<file path="src/rtl/sna_response_transmitter.sv">
// Response path of the SNA bridge: turns AXI4-Lite B/R responses into NoC flits
// addressed to the requester whose return tag was queued when the request issued.
module sna_response_transmitter #(
   parameter int DATA_W    = 32,
   parameter int TAG_W     = 4,
   parameter int TAG_DEPTH = 4
) (
   input  logic              clk,
   input  logic              rst,
   input  logic              wr_tag_push,
   input  logic [TAG_W-1:0]  wr_tag,
   input  logic              rd_tag_push,
   input  logic [TAG_W-1:0]  rd_tag,
   input  logic [1:0]        bresp,
   input  logic              bvalid,
   output logic              bready,
   input  logic [DATA_W-1:0] rdata,
   input  logic [1:0]        rresp,
   input  logic              rvalid,
   output logic              rready,
   output logic [DATA_W-1:0] out_data,
   output logic [1:0]        out_type,
   output logic [TAG_W-1:0]  out_dest,
   output logic              out_valid,
   input  logic              out_on_off,
   output logic              tag_overflow
);
   localparam int PTR_W = $clog2(TAG_DEPTH);
   localparam int CNT_W = PTR_W + 1;

   localparam logic [1:0] TYPE_HEAD     = 2'b00;
   localparam logic [1:0] TYPE_TAIL     = 2'b10;
   localparam logic [1:0] TYPE_HEADTAIL = 2'b11;

   typedef enum logic [1:0] {IDLE, WR_SEND, RD_HEAD, RD_TAIL} state_t;

   // Channel index 0 = write (B), 1 = read (R)
   logic [1:0]            fifo_push;
   logic [1:0]            fifo_pop;
   logic [1:0]            fifo_nempty;
   logic [1:0]            fifo_drop;
   logic [1:0][TAG_W-1:0] fifo_push_tag;
   logic [1:0][TAG_W-1:0] fifo_head;

   assign fifo_push     = {rd_tag_push, wr_tag_push};
   assign fifo_push_tag = {rd_tag, wr_tag};

   genvar gi;
   generate
      for (gi = 0; gi < 2; gi++) begin : g_tag_fifo
         logic [TAG_W-1:0] mem_q [TAG_DEPTH];
         logic [TAG_W-1:0] mem_d [TAG_DEPTH];
         logic [PTR_W-1:0] wr_ptr_q, wr_ptr_d;
         logic [PTR_W-1:0] rd_ptr_q, rd_ptr_d;
         logic [CNT_W-1:0] count_q, count_d;
         logic             full;
         logic             do_push;

         // A pop frees the head slot in the same cycle, so a full FIFO still accepts a push then
         always_comb begin
            full     = (count_q == CNT_W'(TAG_DEPTH));
            do_push  = fifo_push[gi] & (~full | fifo_pop[gi]);
            mem_d    = mem_q;
            wr_ptr_d = wr_ptr_q;
            rd_ptr_d = rd_ptr_q;
            if (do_push) begin
               mem_d[wr_ptr_q] = fifo_push_tag[gi];
               wr_ptr_d        = wr_ptr_q + 1'b1;
            end
            if (fifo_pop[gi]) begin
               rd_ptr_d = rd_ptr_q + 1'b1;
            end
            count_d = count_q + CNT_W'(do_push) - CNT_W'(fifo_pop[gi]);
         end

         always_ff @(posedge clk) begin
            mem_q <= mem_d;
         end

         always_ff @(posedge clk) begin
            if (rst) begin
               wr_ptr_q <= '0;
               rd_ptr_q <= '0;
               count_q  <= '0;
            end else begin
               wr_ptr_q <= wr_ptr_d;
               rd_ptr_q <= rd_ptr_d;
               count_q  <= count_d;
            end
         end

         assign fifo_nempty[gi] = (count_q != '0);
         assign fifo_head[gi]   = mem_q[rd_ptr_q];
         assign fifo_drop[gi]   = fifo_push[gi] & full & ~fifo_pop[gi];
      end
   endgenerate

   state_t            state_q, state_d;
   logic              favour_rd_q, favour_rd_d;
   logic [1:0]        resp_q, resp_d;
   logic [DATA_W-1:0] data_q, data_d;
   logic [TAG_W-1:0]  tag_q, tag_d;
   logic              out_valid_q, out_valid_d;
   logic [1:0]        out_type_q, out_type_d;
   logic [DATA_W-1:0] out_data_q, out_data_d;
   logic [TAG_W-1:0]  out_dest_q, out_dest_d;
   logic              overflow_q, overflow_d;
   logic              cand_w, cand_r;
   logic              grant_w, grant_r;

   always_comb begin
      state_d     = state_q;
      favour_rd_d = favour_rd_q;
      resp_d      = resp_q;
      data_d      = data_q;
      tag_d       = tag_q;
      out_valid_d = 1'b0;
      out_type_d  = out_type_q;
      out_data_d  = out_data_q;
      out_dest_d  = out_dest_q;
      overflow_d  = overflow_q | (|fifo_drop);
      fifo_pop    = 2'b00;
      bready      = 1'b0;
      rready      = 1'b0;

      // A channel only competes once its return tag is known; contention flips the favour
      cand_w  = bvalid & fifo_nempty[0];
      cand_r  = rvalid & fifo_nempty[1];
      grant_w = cand_w & (~cand_r | ~favour_rd_q);
      grant_r = cand_r & ~grant_w;

      case (state_q)
         IDLE: begin
            if (!rst) begin
               if (grant_w) begin
                  bready      = 1'b1;
                  fifo_pop[0] = 1'b1;
                  resp_d      = bresp;
                  tag_d       = fifo_head[0];
                  state_d     = WR_SEND;
                  if (cand_r) begin
                     favour_rd_d = 1'b1;
                  end
               end else if (grant_r) begin
                  rready      = 1'b1;
                  fifo_pop[1] = 1'b1;
                  resp_d      = rresp;
                  data_d      = rdata;
                  tag_d       = fifo_head[1];
                  state_d     = RD_HEAD;
                  if (cand_w) begin
                     favour_rd_d = 1'b0;
                  end
               end
            end
         end
         WR_SEND: begin
            if (out_on_off) begin
               out_valid_d = 1'b1;
               out_type_d  = TYPE_HEADTAIL;
               out_data_d  = {{(DATA_W-3){1'b0}}, 1'b0, resp_q};
               out_dest_d  = tag_q;
               state_d     = IDLE;
            end
         end
         RD_HEAD: begin
            if (out_on_off) begin
               out_valid_d = 1'b1;
               out_type_d  = TYPE_HEAD;
               out_data_d  = {{(DATA_W-3){1'b0}}, 1'b1, resp_q};
               out_dest_d  = tag_q;
               state_d     = RD_TAIL;
            end
         end
         RD_TAIL: begin
            if (out_on_off) begin
               out_valid_d = 1'b1;
               out_type_d  = TYPE_TAIL;
               out_data_d  = data_q;
               out_dest_d  = tag_q;
               state_d     = IDLE;
            end
         end
         default: begin
            state_d = IDLE;
         end
      endcase
   end

   always_ff @(posedge clk) begin
      if (rst) begin
         state_q     <= IDLE;
         favour_rd_q <= 1'b0;
         resp_q      <= '0;
         data_q      <= '0;
         tag_q       <= '0;
         out_valid_q <= 1'b0;
         out_type_q  <= '0;
         out_data_q  <= '0;
         out_dest_q  <= '0;
         overflow_q  <= 1'b0;
      end else begin
         state_q     <= state_d;
         favour_rd_q <= favour_rd_d;
         resp_q      <= resp_d;
         data_q      <= data_d;
         tag_q       <= tag_d;
         out_valid_q <= out_valid_d;
         out_type_q  <= out_type_d;
         out_data_q  <= out_data_d;
         out_dest_q  <= out_dest_d;
         overflow_q  <= overflow_d;
      end
   end

   assign out_valid    = out_valid_q;
   assign out_type     = out_type_q;
   assign out_data     = out_data_q;
   assign out_dest     = out_dest_q;
   assign tag_overflow = overflow_q;

endmodule
</file>
<file path="config.mk">
export PLATFORM = asap7
export DESIGN_NAME = sna_response_transmitter
export DESIGN_NICKNAME = d
export VERILOG_FILES = /design/src/rtl/sna_response_transmitter.sv
export SDC_FILE = /design/constraint.sdc
export NUM_CORES = 1
export LEC_CHECK = 0
export BUFFER_PORTS_ARGS = -buffer_cell BUFx2_ASAP7_75t_R
export CORE_ASPECT_RATIO = 0.9
export CORE_UTILIZATION = 32
export CORNER = WC
export CTS_CLUSTER_DIAMETER = 8
export DETAILED_ROUTE_END_ITERATION = 8
export PLACE_DENSITY = 0.63
export SYNTH_ARGS = -nofsm -noshare
export SYNTH_HDL_FRONTEND = slang
export SYNTH_SLANG_ARGS = --single-unit
</file>
<file path="constraint.sdc">
# times in ps, capacitances in fF
create_clock -name clk -period 1105 [get_ports clk]
set_input_delay 55.25 -clock clk [delete_from_list [all_inputs] [get_ports clk]]
set_output_delay 55.25 -clock clk [all_outputs]
set_load 0.5 [all_outputs]
</file>
==> results of run 1 <==
[power groups by stage]
| stage | registers, mW | logic [mW] | clock network, mW |
|---|---|---|---|
| floorplan | 0.196 | 0.161 | 0 |
| global placement | 0.203 | 0.142 | 0 |
| detailed placement | 0.203 | 0.142 | 0 |
| CTS | 0.199 | 0.145 | 0.130 |
| global route | 0.201 | 0.154 | 0.134 |
| finish | 0.199 | 0.145 | 0.128 |
[path summary, 6_finish.rpt]
path / start / to
setup / recovery: g_tag_fifo[0].count_q[1] / data_q[17]
hold / removal: rst / g_tag_fifo[0].wr_ptr_q[1]
setup reg to reg: g_tag_fifo[0].count_q[1] / data_q[17]
hold reg to reg: out_data[0] / out_data[0]
[per-stage QoR]
| stage | setup slack, ps | instances | area, um^2 |
|---|---|---|---|
| after floorplan | 579 | 677 | 88.8 |
| after global placement | 502 | 807 | 90.7 |
| after detailed placement | 500 | 807 | 90.7 |
| after CTS | 512 | 880 | 99.7 |
| after global routing | 491 | 890 | 100 |
| final | 511 | 890 | 100 |
[cell usage after synthesis]
cell type | n | share of area (%)
AND2x2 | 46 | 4.5
AND2x4 | 2 | 0.33
AND3x1 | 24 | 2.4
AND4x1 | 3 | 0.34
AND4x2 | 1 | 0.13
AND5x1 | 2 | 0.26
AO21x1 | 26 | 2.6
AO21x2 | 1 | 0.11
AO221x1 | 3 | 0.49
AO221x2 | 1 | 0.18
AO32x1 | 5 | 0.66
AOI211x1 | 2 | 0.39
AOI21x1 | 9 | 1.2
BUFx12f | 3 | 0.89
BUFx2 | 34 | 2.8
BUFx3 | 21 | 2.1
BUFx4f | 3 | 0.39
BUFx6f | 21 | 3.4
DFFHQNx1 | 127 | 42
FAx1 | 2 | 0.46
INVx1 | 91 | 4.5
INVx2 | 2 | 0.13
NAND2x1 | 72 | 7.1
NAND2x2 | 2 | 0.33
NAND3x1 | 2 | 0.36
NOR2x1 | 14 | 1.4
NOR3x1 | 1 | 0.18
OA211x2 | 58 | 7.6
OA21x2 | 20 | 2.3
OA31x2 | 2 | 0.49
OAI21x1 | 2 | 0.26
OAI22x1 | 29 | 4.8
OR2x2 | 2 | 0.20
OR3x1 | 26 | 2.6
OR4x1 | 10 | 1.1
XNOR2x2 | 7 | 1.3
XOR2x2 | 1 | 0.18
[sequential cells by signal (all words and copies together) (netlist names), 4 cells and up]
signal               cells
data_q                  32
g_tag_fifo.count_q       6
g_tag_fifo.mem_q        32
g_tag_fifo.rd_ptr_q      4
g_tag_fifo.wr_ptr_q      4
out_data                32
out_dest                 4
tag_q                    4
[worst max-delay path: stages (launching register included)]
cell and delay (ps):
DFFHQNx1 115, AND2x4 50, AO221x2 64, NAND2x2 94, BUFx2 157, NAND2x1 28, OA211x2 63
[cell type report]
class	count	area [um^2]
clock buffer	24	5.23
sequential	127	37.0
tap	116	3.38
timing repair buffer	147	10.7
fill	1262	174
clock inverter	8	0.729
inverter	93	4.11
multi-input combinational	375	39.2
[metal layers]
metal	global-route usage, %	wire length (um)	share of wire (%)
M2	14.4	730	43
M3	10.9	766	45
M4	2.32	143	8.4
M5	1.99	58	3.4
M6	0	0	0
M7	0	0	0
[placed cells by master (no fill, tap or decap), drive strengths merged, types with 4 or more instances in the layout]
| master | count |
|---|---|
| AND2 | 48 |
| AND3 | 24 |
| AND4 | 4 |
| AO21 | 27 |
| AO221 | 4 |
| AO32 | 5 |
| AOI21 | 9 |
| BUF | 171 |
| DFFHQN | 127 |
| INV | 101 |
| NAND2 | 74 |
| NOR2 | 14 |
| OA21 | 20 |
| OA211 | 58 |
| OAI22 | 29 |
| OR3 | 26 |
| OR4 | 10 |
| XNOR2 | 7 |
[cells by family after synthesis]
logic type	after synthesis	share of synthesized area [%]
buffers and inverters	175	14.2
adders and majority gates	2	0.460
DFF	127	41.7
AOI/OAI and AO/OA	158	21.0
xor gates and xnor gates	8	1.44
and+or+nand+nor	207	21.2
[what timing repair did]
action,CTS,global route
hold buffers,41,10
endpoints found under the hold margin,50,10
setup buffers,0,0
==> metrics.csv, run 1 <==
stage,metric,value,unit
outcome,status,finished clean,
worst_setup_path,cp-end-kind,flip-flop,
cts,root_buffer,BUFx4,
placed_design,gp_congestion,0.533,
routing,via_per_inst,6.49,
power,p_sw_share,30.2,%
die,die_width,19.6,um
global_routing,grtUsageTotal,6.00,%
routing,wl,1700,um
global_routing,grt_max_degree,53,
yosys,synth_area,88.8,um^2
cts,tritoncts,built,
sta,setup_viol,0,
worst_setup_path,crit_arrival,705,ps
cts,clock-sinks,127,
worst_setup_path,required,1216,ps
cts,cts_made_buffers,17,
sta,rsz0062_at_grt,false,
cts,clk_path_buf_depth,2,
cts,htreeDepth,4,
placed_design,port_buffers,92,
yosys,ys_seq_elements,127,
routing,firstDrtPassIters,4,
yosys,synth_warnings,1,
routing,drc,0,
yosys,yosys.cell_types.count,37,
final_layout,nets,814,
worst_hold_path,hold_class,in -> reg,
yosys,avgSynthCellArea,0.131,um^2
worst_setup_path,rrSetupSlack,511,ps
final_layout,synthToLayoutAreaGrowth,13.0,%
sta,period_needed,594,ps
power,p_leak,1280,nW
sta,fin_crit_sh,53.8,%
global_routing,first_global_vias,5421,
power,power.total,472,uW
routing,antenna_left,0,
sta,slew_headroom,22.9,%
sta,holdWs,3.69,ps
worst_setup_path,cp_max_fo,38,
yosys,syn_nets,730,
cts,clk_pin_slew_worst_paths,22,ps
cts,postCtsResizedCells,0,
routing,vias,5778,
flow_run,max_cap_viol_count,0,
sta,worst_pin_slew,247,ps
placed_design,hpwl,1160,um
die,core,274,um^2
worst_setup_path,cp-start-kind,flip-flop,
worst_hold_path,hold_depth,2,
sta,fin_tns_setup,0,ps
global_routing,grt_overflow_total,0,
worst_setup_path,critPathKind,reg -> reg,
power,intPower,328,uW
final_layout,final_util,36.6,%
sta,hold_violations,0,
routing,drtIter0Drc,208,
die,start_util,32.4,%
power,vdd_drop_max,1590,uV
die,dieArea,348,um^2
power,p_per_area,4700,nW/um^2
global_routing,grt_pass1_wl,2680,um
final_layout,drive_gt1_share,41.9,%
power,net-switching-power,143,uW
sta,clock_skew,7.55,ps
die,rows,58,
yosys,yosysSeqAreaShare,41.7,%
yosys,syn_inst,677,
die,num_io_pins,93,
die,die_h,17.8,um
power,pwr-share-comb,30.7,%
sta,timing.fmax,1680,MHz
worst_setup_path,r2r_cells,6,
routing,wl_per_cell,1.91,um
cts,clock_latency,123,ps
sta,drv_slew,0,
final_layout,diodes,0,
power,clockPowerShare,27.1,%
power,pwr-share-seq,42.1,%
(Power assumes the default switching activity.)
==> inputs of run 2 (changes only) <==
- clock period: 1105 -> 615 ps (I/O delays scaled with it)
==> run 2 against run 1 <==
Via count is 5.4% higher. Clock-buffer cell count grew 3. Critical path depth up 4. Die area stayed put. Cell count increased by 4.9%. Maximum frequency increased by 9.3%. Sequential power increased by 79%. Core utilization increased by 1.2 points. Combinational power up 85%. Critical endpoint is now g_tag_fifo[1].count_q[2]. Wire length increased by 1.0%.
==> metrics.csv, run 2 (synthesis gave the netlist of run 1 again) <==
stage,metric,value,unit,change
outcome,status,finished clean,,unchanged
routing,wl,1720,um,was 1700 um
worst_hold_path,min_to,out_type[1],,was g_tag_fifo[0].wr_ptr_q[1]
routing,drc,0,,unchanged
worst_hold_path,hold_path.startpoint,out_on_off,,was rst
sta,fin_ws,71.4,ps,was 511 ps
routing,wl_m3,772,um,was 766 um
sta,clock_skew,8.70,ps,was 7.55 ps
routing,drtIter0Drc,174,,was 208
sta,timing.fmax,1840,MHz,was 1680 MHz
cts,clk_path_buf_depth,2,,unchanged
power,vdd_drop_max,3000,uV,was 1590 uV
die,die_h,17.8,um,unchanged
global_routing,first_global_vias,5690,,was 5421
cts,cts_made_buffers,17,,unchanged
routing,wl_per_cell,1.84,um,was 1.91 um
worst_setup_path,worstReg2RegStart,state_q[0],,was g_tag_fifo[0].count_q[1]
sta,slew_headroom,22.6,%,was 22.9%
cts,tritoncts,built,,unchanged
final_layout,nets,858,,was 814
worst_setup_path,rr_endpoint,g_tag_fifo[1].count_q[2],,was data_q[17]
placed_design,gp_congestion,0.530,,was 0.533
routing,wl_m4,137,um,was 143 um
sta,setup_viol,0,,unchanged
global_routing,grt_overflow_total,0,,unchanged
cts,postCtsResizedCells,0,,unchanged
final_layout,layout_commonest_cell,BUFx2,,unchanged
sta,drv_slew,0,,unchanged
sta,fin_tns_setup,0,ps,unchanged
cts,htreeDepth,4,,unchanged
worst_setup_path,critPathKind,reg -> reg,,unchanged
worst_setup_path,cp_max_fo,7,,was 38
global_routing,grt_max_degree,77,,was 53
worst_setup_path,r2r_cells,10,,was 6
cts,clock-sinks,127,,unchanged
flow_run,max_cap_viol_count,0,,unchanged
final_layout,n_fill_cell,1316,,was 1262
die,rows,58,,unchanged
routing,vias,6088,,was 5778
final_layout,final_cells,934,,was 890
die,start_util,32.4,%,unchanged
cts,cts_setup_buffers,0,,unchanged
cts,clock_latency,123,ps,about the same
cts,root_buffer,BUFx4,,unchanged
routing,via_per_inst,6.52,,was 6.49
worst_setup_path,rrSetupSlack,71,ps,was 511 ps
placed_design,dpl.cell_count,812,,was 807
routing,firstDrtPassIters,3,,was 4
cts,hold_buffers,87,,was 41
die,core,274,um^2,unchanged
sta,worst_pin_slew,248,ps,was 247 ps
power,p_per_area,8170,nW/um^2,was 4700 nW/um^2
sta,period_needed,544,ps,was 594 ps
final_layout,diodes,0,,unchanged
power,power.total,847,uW,was 472 uW
final_layout,final_util,37.8,%,was 36.6%
final_layout,final_cell_area,104,um^2,was 100 um^2
global_routing,grtUsageTotal,6.14,%,was 6.00%
sta,fin_crit_sh,88.4,%,was 53.8%
die,dieArea,348,um^2,unchanged
placed_design,postPlaceCellArea,91.3,um^2,was 90.7 um^2
die,num_io_pins,93,,unchanged
worst_hold_path,hold_depth,4,,was 2
die,die_width,19.6,um,unchanged
worst_setup_path,crit_arrival,640,ps,was 705 ps
power,p_leak,1330,nW,was 1280 nW
placed_design,hpwl,1170,um,was 1160 um
sta,rsz0062_at_grt,false,,unchanged
worst_setup_path,cp-start-kind,flip-flop,,unchanged
sta,holdWs,3.35,ps,was 3.69 ps
placed_design,dpl_worst_slack,76.1,ps,was 500 ps
routing,antenna_left,0,,unchanged
worst_setup_path,required,711,ps,was 1216 ps
worst_hold_path,hold_class,in -> reg,,unchanged
worst_setup_path,cp-end-kind,flip-flop,,unchanged
final_layout,seqCellArea,37.0,um^2,unchanged
global_routing,grt_pass1_wl,2760,um,was 2680 um
sta,hold_violations,0,,unchanged
cts,clk_pin_slew_worst_paths,21,ps,was 22 ps
final_layout,synthToLayoutAreaGrowth,16.6,%,was 13.0%
placed_design,port_buffers,92,,unchanged
final_layout,final_cell_mix,"BUFx2 (188), DFFHQNx1 (127), INVx1 (91)",,"was BUFx2 (149), DFFHQNx1 (127), INVx1 (91)"
final_layout,multi_input_area,39.2,um^2,unchanged
final_layout,drive_gt1_share,45.0,%,was 41.9%
routing,drt-m2-wl,753,um,was 730 um
[run 2: cell count changes in the layout (fill, tap and decap cells not counted), sizes merged]
cell,change
BUF,+47
INV,-3
[run 2: worst max path at each step]
stage,endpoint,cells past startpoint,startpoint
2_1_floorplan,g_tag_fifo[0].count_q[2],11,g_tag_fifo[1].count_q[1]
3_3_place_gp,g_tag_fifo[0].count_q[2],9,state_q[0]
3_5_place_dp,g_tag_fifo[0].count_q[2],9,state_q[0]
4_1_cts,g_tag_fifo[1].count_q[2],10,state_q[0]
5_1_grt,g_tag_fifo[1].count_q[2],10,state_q[0]
6_report,g_tag_fifo[1].count_q[2],10,state_q[0]
[run 2: cell type report]
class                      instances  area share [%]
multi-input combinational        375            37.8
tap                              116            3.26
timing repair buffer             191            13.6
clock buffer                      27            5.21
sequential                       127            35.7
clock inverter                     5           0.380
inverter                          93            3.97
[run 2: report_power, final]
part	total, mW	switching, mW	internal (mW)
clock network	0.223	0.0783	0.145
logic	0.268	0.126	0.141
registers	0.356	0.0494	0.306
[run 2: critical path, cell delays in order (launching register included)]
cell and delay, ps:
DFFHQNx1 119, NAND2x2 42, OR3x1 68, OR3x1 59
INVx2 20, AND2x4 33, OAI21x1 18, FAx1 38
XNOR2x2 64, XNOR2x2 42, NOR2x1 15
[run 2: layer usage]
layer | GRT usage [%] | vias to the layer above | part of all wire [%]
M1 | - | 2473 | -
M2 | 15.0 | 3289 | 44
M3 | 11.1 | 274 | 45
M4 | 2.22 | 52 | 8.0
M5 | 1.80 | 0 | 3.0
M6 | 0 | 0 | 0
M7 | 0 | - | 0
==> inputs of run 3 (changes only) <==
- CTS_BUF_LIST: not set -> BUFx4_ASAP7_75t_R BUFx8_ASAP7_75t_R BUFx16f_ASAP7_75t_R
==> run 3 against run 2 <==
Global-route usage up 0.39 points. Sequential share of layout area fell by 2.5 points. Wire length is 6.4% higher. Non-clock buffer count grew 89. Critical path type unchanged. Critical endpoint unchanged. Largest power group unchanged.
==> metrics.csv, run 3 (synthesis gave the netlist of run 1 again) <==
stage,metric,value,unit,change
final_layout,final_cell_mix,"BUFx2 (274), DFFHQNx1 (127), INVx1 (91)",,"was BUFx2 (188), DFFHQNx1 (127), INVx1 (91)"
routing,wl,1820,um,was 1720 um
routing,wl_m3,856,um,was 772 um
sta,worst_pin_slew,247,ps,was 248 ps
routing,firstDrtPassIters,4,,was 3
outcome,status,finished clean,,unchanged
cts,htreeDepth,4,,unchanged
global_routing,grt_overflow_total,0,,unchanged
placed_design,gp_congestion,0.530,,unchanged
final_layout,layout_commonest_cell,BUFx2,,unchanged
worst_setup_path,required,742,ps,was 711 ps
die,dieArea,348,um^2,unchanged
final_layout,drive_gt1_share,50.4,%,was 45.0%
worst_setup_path,crit_arrival,675,ps,was 640 ps
routing,via_per_inst,6.38,,was 6.52
cts,clock-sinks,127,,unchanged
worst_setup_path,cp-start-kind,flip-flop,,unchanged
final_layout,final_cell_area,111,um^2,was 104 um^2
cts,cts_setup_buffers,0,,unchanged
power,p_leak,1470,nW,was 1330 nW
placed_design,hpwl,1170,um,unchanged
final_layout,final_util,40.6,%,was 37.8%
routing,antenna_left,0,,unchanged
sta,timing.fmax,1830,MHz,was 1840 MHz
final_layout,synthToLayoutAreaGrowth,25.3,%,was 16.6%
routing,vias,6524,,was 6088
global_routing,grt_max_degree,77,,unchanged
die,rows,58,,unchanged
sta,drv_slew,0,,unchanged
routing,wl_m4,150,um,was 137 um
cts,cts_made_buffers,17,,unchanged
sta,rsz0062_at_grt,false,,unchanged
final_layout,nets,947,,was 858
routing,drtIter0Drc,199,,was 174
die,die_h,17.8,um,unchanged
sta,fin_tns_setup,0,ps,unchanged
routing,wl_per_cell,1.78,um,was 1.84 um
worst_hold_path,hold_class,in -> reg,,unchanged
placed_design,postPlaceCellArea,91.3,um^2,unchanged
sta,setup_viol,0,,unchanged
flow_run,max_cap_viol_count,0,,unchanged
die,start_util,32.4,%,unchanged
final_layout,diodes,0,,unchanged
global_routing,grtUsageTotal,6.53,%,was 6.14%
cts,root_buffer,BUFx4,,unchanged
routing,top_layer_used,M5,,unchanged
power,p_per_area,8290,nW/um^2,was 8170 nW/um^2
worst_setup_path,critPathKind,reg -> reg,,unchanged
cts,clock_latency,158,ps,was 123 ps
cts,postCtsResizedCells,0,,unchanged
global_routing,grt_pass1_wl,2950,um,was 2760 um
sta,hold_violations,0,,unchanged
sta,clock_skew,12.4,ps,was 8.70 ps
sta,slew_headroom,22.7,%,was 22.6%
global_routing,first_global_vias,6198,,was 5690
die,core,274,um^2,unchanged
worst_setup_path,cp-end-kind,flip-flop,,unchanged
cts,clk_path_buf_depth,2,,unchanged
die,die_width,19.6,um,unchanged
power,vdd_drop_max,3630,uV,was 3000 uV
cts,clk_pin_slew_worst_paths,21,ps,about the same
cts,tritoncts,built,,unchanged
routing,drt-m2-wl,766,um,was 753 um
die,num_io_pins,93,,unchanged
sta,fin_crit_sh,89.1,%,was 88.4%
routing,drc,0,,unchanged
placed_design,port_buffers,92,,unchanged
sta,period_needed,548,ps,was 544 ps
worst_setup_path,cp_max_fo,7,,unchanged
run 3: layer usage:
layer,vias to the layer above,track usage (%)
M7,-,0
M6,0,0
M5,0,1.98
M4,59,2.01
M3,309,12.6
M2,3505,15.4
M1,2651,-
run 3: worst paths after layout:
path | cells past startpoint | startpoint | slack, ps | to
setup / recovery | 10 | state_q[0] | 67 | g_tag_fifo[1].count_q[2]
hold reg to reg | 1 | out_data[1] | 88 | out_data[1]
hold / removal | 5 | wr_tag_push | 2 | g_tag_fifo[0].count_q[0]
setup reg to reg | 10 | state_q[0] | 67 | g_tag_fifo[1].count_q[2]
run 3: worst max-delay path, cell delays in order (launching register included):
cell,delay [ps]
DFFHQNx1,118
NAND2x2,40
OR3x1,68
OR3x1,59
INVx2,20
AND2x4,33
OAI21x1,18
FAx1,38
XNOR2x2,64
XNOR2x2,42
NOR2x1,15
run 3: power breakdown:
part	internal (mW)	switching [mW]
sequential	0.306	0.0497
clock	0.181	0.0894
combinational	0.161	0.133
total	0.649	0.272
run 3: layout make-up:
class                      instances  area (um^2)
multi-input combinational        375         39.2
fill                            1306          163
timing repair buffer             280         20.6
clock buffer                      23         6.36
tap                              116         3.38
sequential                       127         37.0
clock inverter                     9        0.627
inverter                          93         4.11
run 3: repair_timing:
item,4_1_cts,5_1_grt
hold buffers,170,9
endpoints found under the setup margin,0,0
hold endpoints to repair,88,9
run 3: per-stage QoR:
| step | std cells | setup WS, ps | power, mW | hold slack (ps) |
|---|---|---|---|---|
| after floorplan | 677 | 89.3 | 0.641 | 43.5 |
| final | 1023 | 67.3 | 0.922 | 2.32 |
| after global placement | 812 | 82.6 | 0.620 | 75.6 |
| after global routing | 1023 | 43.8 | 0.955 | 0.158 |
| after CTS | 1014 | 70.9 | 0.924 | -0.603 |
| after detailed placement | 812 | 76.1 | 0.620 | 77.3 |
